### src/rtl/sd_fifo_head_mc.sv
// Multi-channel FIFO write-side head: per-channel ring pointers, full tracking,
// optional write/commit/abort, and a round-robin arbiter onto one RAM write port.
module sd_fifo_head_mc #(
  parameter int unsigned channels = 4,
  parameter int unsigned depth    = 64,
  parameter bit          commit   = 1'b0,
  parameter int unsigned asz      = $clog2(depth),
  parameter int unsigned csz      = (channels > 1) ? $clog2(channels) : 1
) (
  input  logic                    clk,
  input  logic                    reset_n,
  input  logic                    enable,
  input  logic [channels-1:0]     c_srdy,
  output logic [channels-1:0]     c_drdy,
  input  logic [channels-1:0]     c_commit,
  input  logic [channels-1:0]     c_abort,
  input  logic [channels*asz-1:0] bound_low,
  input  logic [channels*asz-1:0] bound_high,
  input  logic [channels*asz-1:0] rdptr,
  output logic [channels*asz-1:0] cur_wrptr,
  output logic [channels*asz-1:0] com_wrptr,
  output logic [channels-1:0]     ch_full,
  output logic                    mem_we,
  output logic [asz-1:0]          mem_addr,
  output logic [csz-1:0]          mem_sel
);

  logic [channels-1:0] w_elig;
  logic [csz-1:0]      r_rr_ptr;
  logic [csz-1:0]      w_gidx;
  logic                w_gvld;
  logic [csz:0]        w_cand;

  // Round-robin search starting at r_rr_ptr; first eligible channel wins this cycle.
  always_comb begin
    w_gvld = 1'b0;
    w_gidx = '0;
    w_cand = '0;
    for (int unsigned k = 0; k < channels; k++) begin
      w_cand = {1'b0, r_rr_ptr} + (csz+1)'(k);
      if (w_cand >= (csz+1)'(channels)) w_cand = w_cand - (csz+1)'(channels);
      if (!w_gvld && w_elig[w_cand[csz-1:0]]) begin
        w_gvld = 1'b1;
        w_gidx = w_cand[csz-1:0];
      end
    end
  end

  always_comb begin
    c_drdy = '0;
    if (w_gvld) c_drdy[w_gidx] = 1'b1;
  end

  assign mem_we   = w_gvld;
  assign mem_addr = w_gvld ? cur_wrptr[w_gidx*asz +: asz] : '0;
  assign mem_sel  = w_gvld ? w_gidx : '0;

  always_ff @(posedge clk) begin
    if (!reset_n)    r_rr_ptr <= '0;
    else if (w_gvld) r_rr_ptr <= (w_gidx == csz'(channels-1)) ? '0 : w_gidx + csz'(1);
  end

  for (genvar i = 0; i < channels; i++) begin : g_ch
    logic [asz-1:0] w_lo, w_hi, w_rd, w_p1, w_com;
    logic [asz-1:0] r_cur;
    logic           r_full;
    logic           w_abort, w_gnt;

    assign w_lo      = bound_low[i*asz +: asz];
    assign w_hi      = bound_high[i*asz +: asz];
    assign w_rd      = rdptr[i*asz +: asz];
    assign w_abort   = commit & c_abort[i];
    assign w_gnt     = w_gvld & (w_gidx == csz'(i));
    assign w_elig[i] = reset_n & enable & c_srdy[i] & ~r_full & ~w_abort;
    assign w_p1      = (r_cur == w_hi) ? w_lo : r_cur + asz'(1);

    // After rollback the channel stays full only if nothing was uncommitted and it was full.
    always_ff @(posedge clk) begin
      if (!reset_n) begin
        r_cur  <= w_lo;
        r_full <= 1'b0;
      end else if (w_abort) begin
        r_cur  <= w_com;
        r_full <= r_full & (r_cur == w_com) & (w_com == w_rd);
      end else if (w_gnt) begin
        r_cur  <= w_p1;
        r_full <= (w_p1 == w_rd);
      end else begin
        r_full <= r_full & (r_cur == w_rd);
      end
    end

    if (commit) begin : g_com
      logic [asz-1:0] r_com;
      always_ff @(posedge clk) begin
        if (!reset_n)                r_com <= w_lo;
        else if (w_gnt & c_commit[i]) r_com <= w_p1;
      end
      assign w_com = r_com;
    end else begin : g_nocom
      assign w_com = r_cur;
    end

    assign cur_wrptr[i*asz +: asz] = r_cur;
    assign com_wrptr[i*asz +: asz] = w_com;
    assign ch_full[i]              = r_full;
  end

  if (!commit) begin : g_nocommit_tie
    logic w_unused_commit;
    assign w_unused_commit = ^c_commit;
  end

endmodule
### config.mk
export PLATFORM = ihp-sg13g2
export DESIGN_NAME = sd_fifo_head_mc
export DESIGN_NICKNAME = d
export VERILOG_FILES = /design/src/rtl/sd_fifo_head_mc.sv
export SDC_FILE = /design/constraint.sdc
export NUM_CORES = 1
export LEC_CHECK = 0
export BUFFER_PORTS_ARGS = -buffer_cell sg13g2_buf_2
export CAP_MARGIN = 10
export CORE_ASPECT_RATIO = 1.1
export CORE_MARGIN = 24
export CORE_UTILIZATION = 46
export DETAILED_ROUTE_END_ITERATION = 10
export GPL_ROUTABILITY_DRIVEN = 0
export PLACE_DENSITY = 0.81
export REMOVE_ABC_BUFFERS = 1
export SYNTH_ARGS = -nofsm -noshare
export SYNTH_HDL_FRONTEND = slang
export SYNTH_SLANG_ARGS = --single-unit
### constraint.sdc
create_clock -name clk -period 2 [get_ports clk]
set_input_delay 0.3 -clock clk [delete_from_list [all_inputs] [get_ports clk]]
set_output_delay 0.3 -clock clk [all_outputs]
set_load 0.02 [all_outputs]
==> results of run 1 <==
metal layers:
layer | GRT usage (%) | vias up | share of wire [%]
Metal5 | 0 | - | 0.36
Metal4 | 0.3442 | 11 | 5.7
Metal3 | 12.16 | 180 | 41
Metal1 | - | 1958 | -
Metal2 | 21.47 | 1764 | 53
cell usage in the layout, fill, tap and decap left out, drive strengths merged:
cell and instances:
buf 186, xnor2 55, inv 48, o21ai 34, nand2 33, dfrbpq 30, tiehi 30, xor2 28
a21oi 28, a221oi 22, and2 19, nand3 19, mux2 19, nand2b 13, nor2 11, a21o 10
nor2b 9, a22oi 9, nand4 8, nor3 7, nor4 7, mux4 6, or2 4, and4 4
and3 4, or4 2, or3 1
state kept, by name (all words and copies together) (netlist names):
| register | flops |
|---|---|
| r_rr_ptr | 2 |
| g_ch.r_cur | 24 |
| g_ch.r_full | 4 |
path summary, 6_finish.rpt:
check | end | slack (ps) | startpoint
setup / recovery | mem_addr[4] | 80 | g_ch[1].r_full
hold / removal | g_ch[1].r_cur[3] | 260 | bound_low[9]
setup reg to reg | g_ch[3].r_cur[3] | 290 | g_ch[3].r_cur[2]
hold reg to reg | r_rr_ptr[0] | 390 | r_rr_ptr[0]
cell type report:
cell class	instances	area, µm²
fill	803	6040
multi-input combinational	352	4206
timing repair buffer	177	1550
sequential	30	1470
inverter	46	252.2
tie	30	217.7
clock buffer	9	130.6
clock inverter	2	10.89
worst max-delay path: stages (launching register included):
cell,delay (ps)
dfrbpq_1,210
nand2b_1,180
nor2_1,120
o21ai_1,100
mux2_1,130
nand2b_2,160
buf_1,150
mux4_1,140
and2_1,100
buf_2,110
power groups by stage:
| stage | combinational [mW] | sequential (mW) | clock, mW |
|---|---|---|---|
| 3_3_place_gp | 0.752 | 0.928 | 0 |
| 3_5_place_dp | 0.774 | 0.930 | 0 |
| 5_1_grt | 0.848 | 0.931 | 0.344 |
| 6_report | 0.785 | 0.923 | 0.316 |
| 4_1_cts | 0.779 | 0.923 | 0.321 |
| 2_1_floorplan | 0.412 | 0.998 | 0 |
kinds of logic (layout without fill, tap and decap cells):
kind of cell / count (synthesis) / count (layout) / share of synthesized area, %
other: 1 / 30 / 0.1081
muxes: 25 / 25 / 8.624
xor gates and xnor gates: 83 / 83 / 17.95
AOI/OAI and AO/OA: 103 / 103 / 16.57
DFF: 30 / 30 / 21.90
buffers and inverters: 119 / 234 / 15.46
and+or+nand+nor: 141 / 141 / 19.38
Yosys cell counts (all sizes together) (4+ instances only):
| master | number |
|---|---|
| inv | 46 |
| and3 | 4 |
| a22oi | 9 |
| nor2 | 11 |
| nand2b | 13 |
| a21o | 10 |
| nor2b | 9 |
| a21oi | 28 |
| xnor2 | 55 |
| and2 | 19 |
| nor4 | 7 |
| and4 | 4 |
| nand4 | 8 |
| mux2 | 19 |
| dfrbpq | 30 |
| a221oi | 22 |
| o21ai | 34 |
| or2 | 4 |
| nor3 | 7 |
| buf | 73 |
| nand2 | 33 |
| mux4 | 6 |
| xor2 | 28 |
| nand3 | 19 |
per-stage QoR:
step                      hold WS, ps  area (µm²)  worst slack [ps]  TNS, ps
after detailed placement        369.0        7686             197.9        0
final                           264.1        7836             83.41        0
after global placement          361.4        7686             243.9        0
after CTS                       248.6        7827             69.31        0
after floorplan                 348.2        6136             134.5        0
after global routing            243.6        7836            -5.999   -5.999
==> results.toml, run 1 <==
[power_and_ir_drop]
ir_drop_mv = 3.249
p_sw_share_pct = 31.30
p_sw_mw = 0.6337
p_leak_nw = 416.6
total_power_mw = 2.025
p_int_mw = 1.391
seqPwrFrac_pct = 45.6
combinationalPowerShare_pct = 38.8
clockPowerShare_pct = 15.6
pwr_density_cell_mw_per_mm2 = 258.4

[floorplanning]
fp.dieW_um = 163.2
die_y_um = 174.7
core_area_mm2 = 0.01388
ios = 152
start_util_pct = 48.37
dieArea_mm2 = 0.02850
taps = 0
std_cell_rows = 32

[route]
num_vias = 3913
wl_um = 18020
wl_metal2_um = 9512
route.detailed.drc = 0
firstDrtPassIters = 5
via_per_inst = 6.057
antenna_left = 0
wl_per_cell_um = 27.89
route.metal4.wl_um = 1025
drt_iter0_markers = 294
metal3_length_um = 7416

[clock_tree]
cts-root-buf = "buf_4"
insertion_delay_ps = 220
cts_setup_buffers = 0
cts_buffers = 9
hold_buffers = 0
clk_pin_slew_ps = 40
post_cts_resized = 0
cts_sinks = 30
cts_tree = "built"
cts_buffer_depth = 2
htree_levels = 3

[worst_setup_path]
arrival_ps = 1620
worstSetupPathType = "flip-flop to primary output"
worstPathMaxFanout = 5
rr_worst_depth = 9
required_ps = 1700
end_kind = "primary output"
critPathLaunchType = "flip-flop"

[synthesis]
yosys_warnings = 1
synth-seq-cells = 30
ys_seq_area_share_pct = 21.90
syn_area_mm2 = 0.006711
synthTopCellsByArea = "dfrbpq_1, xnor2_1, xor2_1"
yosys.area.top_type = "dfrbpq_1"
synth_top_area_share_pct = 21.90
ys.flop_type = "dfrbpq_1"
netlist-cell-type-count = 37
syn_inst = 502
synth_area_per_cell_um2 = 13.37

[sta]
tightest_slew_ps = 358.1
fanout_violations = 0
slew-limit-headroom_pct = 85.72
fmax_mhz = 521.8
finalHoldViolCount = 0
final_period_minus_worst_setup_slack_ps = 1917
finalSetupViolCount = 0
slew_violations = 0
min_period_over_period_pct = 95.83
fin_skew_ps = 7.092

[placed_design]
dp.cells = 635
io_buffers = 143
post-dp-hpwl_um = 15350

[global_route]
grt_usage_pct = 8.247
grt_pass1_wl_um = 26420
grt-ovfl-total = 0
grt_pass1_vias = 3835
antenna_found_initial = 0
grt_max_degree = 9

[layout]
postLayoutCoreUtil_pct = 56.47
drive_above_1_share_pct = 25.70
layout.nets = 733
diodes = 0
layoutNonFillerInstCount = 646
syn_to_final_growth_pct = 16.76

[run_status]
run_status = "completed"

[hold_path]
min_path_cells = 3
hold_class = "primary input to flip-flop"

[job]
drv_cap = 0
(Power assumes the default switching activity.)
==> run 2: changes to the inputs <==
--- a/config.mk
+++ b/config.mk
@@ -12,7 +12,7 @@
 export CORE_UTILIZATION = 46
 export DETAILED_ROUTE_END_ITERATION = 10
 export GPL_ROUTABILITY_DRIVEN = 0
-export PLACE_DENSITY = 0.81
+export PLACE_DENSITY = 0.69
 export REMOVE_ABC_BUFFERS = 1
 export SYNTH_ARGS = -nofsm -noshare
 export SYNTH_HDL_FRONTEND = slang
==> run 2 against run 1 <==
Effect of this change: critical path depth is the same; clock-buffer cell count is the same; final cell count shrank 0.46%; global-route usage is essentially flat; via count shrank 3.3%; flip-flop and latch count is the same; sequential power grew 0.5%; routed wire length shrank 1.9%; largest power group unchanged; clock power is essentially flat; non-clock buffer count shrank 3; sequential share of layout area is essentially flat; combinational power shrank 1%.
==> results.toml, run 2 (synthesized netlist as in run 1, its figures left out) <==
[sta]
fin_skew_ps = 5.762
tightest_slew_ps = 335.4
finalSetupViolCount = 0
finalHoldViolCount = 0
slew_violations = 0
fmax_mhz = 531.5
slew-limit-headroom_pct = 86.62
fanout_violations = 0
min_period_over_period_pct = 94.07
holdWs_ps = 264.1
final_period_minus_worst_setup_slack_ps = 1881

[route]
route.detailed.drc = 0
num_vias = 3784
antenna_left = 0
wl_metal2_um = 9346
metal3_length_um = 7740
wl_um = 17670
route.metal4.wl_um = 587
via_per_inst = 5.885
drt_iter0_markers = 210
wl_per_cell_um = 27.49
firstDrtPassIters = 4

[layout]
syn_to_final_growth_pct = 16.55
layout.nets = 730
reg_top3 = "g_ch.r_cur x24, g_ch.r_full x4, r_rr_ptr x2"
largest_reg_flops = 24
drive_above_1_share_pct = 25.82
layout.cells.most_common = "buf_2"
final_cell_mix = "buf_2, xnor2_1, inv_1, o21ai_1, nand2_1"
max_flop_register = "g_ch.r_cur"
diodes = 0
num-fill-cells = 816

[worst_setup_path]
required_ps = 1700
critPathLaunchType = "primary input"
worstSetupPathType = "primary input to primary output"
end_kind = "primary output"
arrival_ps = 1580
worstPathMaxFanout = 8

[power_and_ir_drop]
pwr_density_cell_mw_per_mm2 = 257.9
ir_drop_mv = 5.826
total_power_mw = 2.017
p_leak_nw = 418.0

[clock_tree]
cts_setup_buffers = 0
cts_sinks = 30
clk_pin_slew_ps = 40
cts_buffer_depth = 2
cts_tree = "built"
htree_levels = 3
cts_buffers = 9
hold_buffers = 0
post_cts_resized = 0
cts-root-buf = "buf_4"
insertion_delay_ps = 220

[global_route]
grt_max_degree = 9
grt_pass1_wl_um = 26340
grt_use_metal4_pct = 0.2347
grt_pass1_vias = 3781
grt_busiest_layer = "Metal2"
metal2_usage_pct = 20.76
use_metal3_pct = 12.88
grt-ovfl-total = 0
grt_usage_pct = 8.268
antenna_found_initial = 0

[floorplanning]
die_y_um = 174.7
core_area_mm2 = 0.01388
std_cell_rows = 32
dieArea_mm2 = 0.02850
fp.dieW_um = 163.2
taps = 0
ios = 152
start_util_pct = 48.37

[hold_path]
hold_class = "primary input to flip-flop"

[placed_design]
io_buffers = 143
post-dp-hpwl_um = 15120

[run_status]
run_status = "completed"

[job]
drv_cap = 0
## run 2: layout make-up
| class | instances | area, µm² | area share (%) |
|---|---|---|---|
| multi-input combinational | 352 | 4217 | 53.91 |
| clock inverter | 2 | 10.89 | 0.1392 |
| sequential | 30 | 1470 | 18.79 |
| inverter | 46 | 252.2 | 3.224 |
| clock buffer | 9 | 130.6 | 1.670 |
| timing repair buffer | 174 | 1524 | 19.49 |
| tie | 30 | 217.7 | 2.784 |
## run 2: path summary, 6_finish.rpt
path / from / endpoint / slack (ps) / depth (start not counted)
max: reset_n / mem_addr[5] / 120 / 9
min: bound_low[9] / g_ch[1].r_cur[3] / 260 / 3
min reg2reg: g_ch[1].r_cur[2] / g_ch[1].r_cur[2] / 370 / 2
max reg2reg: g_ch[3].r_cur[5] / g_ch[3].r_cur[3] / 330 / 9
## run 2: stage by stage
stage | instance area, µm² | cells | setup slack (ps) | setup TNS [ps] | util (%)
after floorplan | 6136 | 458 | 134.5 | 0 | -
after global placement | 7660 | 632 | 184.7 | 0 | 55.20
after detailed placement | 7660 | 632 | 115.6 | 0 | 55.20
after CTS | 7802 | 643 | 34.56 | 0 | 56.22
after global routing | 7822 | 643 | -7.201 | -17.07 | 56.37
final | 7822 | 643 | 118.6 | 0 | 56.37
## run 2: power breakdown
group	switching, mW	internal (mW)
Combinational	0.411	0.363
Sequential	0.0682	0.859
Clock	0.149	0.167
## run 2: layer usage
metal   share of wire [%]  up-vias
Metal1                  -     1950
Metal2                 53     1716
Metal3                 44      118
Metal4                3.3        0
Metal5                  0        -
## run 2: critical path, cell delays in order
cell,delay (ps)
buf_2,120
nand2_2,150
buf_1,120
or2_1,140
a22oi_1,100
buf_2,190
mux4_1,260
and2_1,90
buf_2,110
==> run 3: changes to the inputs <==
--- a/config.mk
+++ b/config.mk
@@ -9,10 +9,11 @@
 export CAP_MARGIN = 10
 export CORE_ASPECT_RATIO = 1.1
 export CORE_MARGIN = 24
-export CORE_UTILIZATION = 46
+export CORE_UTILIZATION = 45
 export DETAILED_ROUTE_END_ITERATION = 10
 export GPL_ROUTABILITY_DRIVEN = 0
-export PLACE_DENSITY = 0.69
+export GPL_TIMING_DRIVEN = 0
+export PLACE_DENSITY = 0.68
 export REMOVE_ABC_BUFFERS = 1
 export SYNTH_ARGS = -nofsm -noshare
 export SYNTH_HDL_FRONTEND = slang
==> run 3 against run 2 <==
Effect of this change: flip-flop and latch count stayed put; routed wire length increased by 3.2%; global-route usage is 0.088 points higher.
==> results.toml, run 3 (synthesized netlist as in run 1, its figures left out) <==
[global_route]
antenna_found_initial = 0
grt_usage_pct = 8.356
grt-ovfl-total = 0
grt_max_degree = 9
grt_pass1_wl_um = 27320
grt_pass1_vias = 3870

[worst_setup_path]
cpPeakStageDelay_ps = 190
critPathLaunchType = "primary input"
cp_cell_sequence = "buf_2 > buf_8 > buf_8 > nand2_2 > buf_4 > nor2_2 > a21oi_1 > o21ai_1 > a22oi_1 > buf_8 > mux4_1 > and2_1 > buf_2"
arrival_ps = 1600
cpMostUsedCell = "buf_8"
worstSetupPathType = "primary input to primary output"
worstPathMaxFanout = 8
path_delay_family = "buffers and inverters"
cpMaxStageDelayCell = "mux4_1"
required_ps = 1700
end_kind = "primary output"
path_buf_inv = 6

[layout]
max_flop_register = "g_ch.r_cur"
stdcell_area_mm2 = 0.007909
largest_reg_flops = 24
num-fill-cells = 865
reg_top3 = "g_ch.r_cur x24, g_ch.r_full x4, r_rr_ptr x2"
final_cell_mix = "buf_2, xnor2_1, inv_1, o21ai_1, nand2_1"
drive_above_1_share_pct = 27.13
syn_to_final_growth_pct = 17.84
diodes = 0
layout.nets = 732
seq_area_mm2 = 0.001470
postLayoutCoreUtil_pct = 54.58
layout.cells.most_common = "buf_2"
multiInputGateArea_mm2 = 0.004220

[sta]
slew-limit-headroom_pct = 87.18
fin_skew_ps = 8.089
fmax_mhz = 527.5
final_period_minus_worst_setup_slack_ps = 1896
rsz0062_at_grt = "false"
slew_violations = 0
finalHoldViolCount = 0
min_period_over_period_pct = 94.79
finalSetupViolCount = 0
tightest_slew_ps = 321.5
holdWs_ps = 260.7
fanout_violations = 0
setup_slack_ps = 104.1

[floorplanning]
std_cell_rows = 33
dieArea_mm2 = 0.02896
core_area_mm2 = 0.01449
ios = 152
taps = 0
die_y_um = 176.1
start_util_pct = 46.32
fp.dieW_um = 164.4

[route]
num_vias = 3811
metal3_length_um = 7820
firstDrtPassIters = 5
route.detailed.drc = 0
wl_per_cell_um = 28.27
via_per_inst = 5.909
wl_um = 18240
antenna_left = 0
drt_iter0_markers = 250
wl_metal2_um = 9712
route.metal4.wl_um = 703

[clock_tree]
cts-root-buf = "buf_4"
htree_levels = 3
cts_tree = "built"
cts_buffer_depth = 2
cts_sinks = 30
hold_buffers = 0
insertion_delay_ps = 220
clk_pin_slew_ps = 40
cts_buffers = 9

[power_and_ir_drop]
pwr_density_cell_mw_per_mm2 = 258.2
p_leak_nw = 450.3
ir_drop_mv = 13.68

[placed_design]
io_buffers = 143
post-dp-hpwl_um = 15210
placedInstanceArea_mm2 = 0.007637
post-place-ws_ps = -711.8

[run_status]
run_status = "completed"

[job]
drv_cap = 0

[hold_path]
hold_class = "primary input to flip-flop"
==> run 3: final cells by class <==
type / count / area share, %
clock buffers: 9 / 1.652
clock inverters: 2 / 0.1376
inverters: 46 / 3.189
multi-input cells: 352 / 53.36
flip-flops and latches: 30 / 18.58
tie cells: 30 / 2.753
repair buffers: 176 / 20.33
==> run 3: per-layer routing <==
metal,GRT usage [%],vias up,share of wire (%)
Metal1,-,1961,-
Metal2,21.22,1722,53
Metal3,12.85,128,43
Metal4,0.2318,0,3.9
Metal5,0,-,0
==> run 3: path summary, 6_finish.rpt <==
check / from / to / slack [ps] / depth (start not counted)
worst max-delay path: reset_n / mem_addr[2] / 100 / 13
worst min-delay path: bound_low[8] / g_ch[1].r_cur[2] / 260 / 3
worst max register to register: g_ch[0].r_cur[4] / g_ch[0].r_full / 140 / 10
worst min register to register: g_ch[1].r_cur[0] / g_ch[1].r_cur[0] / 360 / 2
==> run 3: what timing repair did <==
action                                  4_1_cts  5_1_grt
resized for setup                            12        5
pin swaps                                     1        0
setup buffers                                 4        1
hold endpoints to repair                      0        0
endpoints found under the setup margin       10       10
==> run 3: tightest hold or removal path: cells and delay by family <==
kind,cells,cell delay (ps)
buffers and inverters,2,90
AOI/OAI and AO/OA,1,60
==> run 3: metrics by stage <==
step                      power (mW)  cells  setup TNS (ps)
after floorplan                1.410    458               0
after global placement         1.670    601           -1953
after detailed placement       1.708    629           -6422
after CTS                      2.047    644               0
after global routing           2.155    645               0
final                          2.042    645               0
==> run 3: report_power, final <==
group | total [mW] | switching, mW | internal, mW
clock | 0.327 | 0.159 | 0.167
combinational | 0.793 | 0.422 | 0.371
sequential | 0.922 | 0.0626 | 0.859
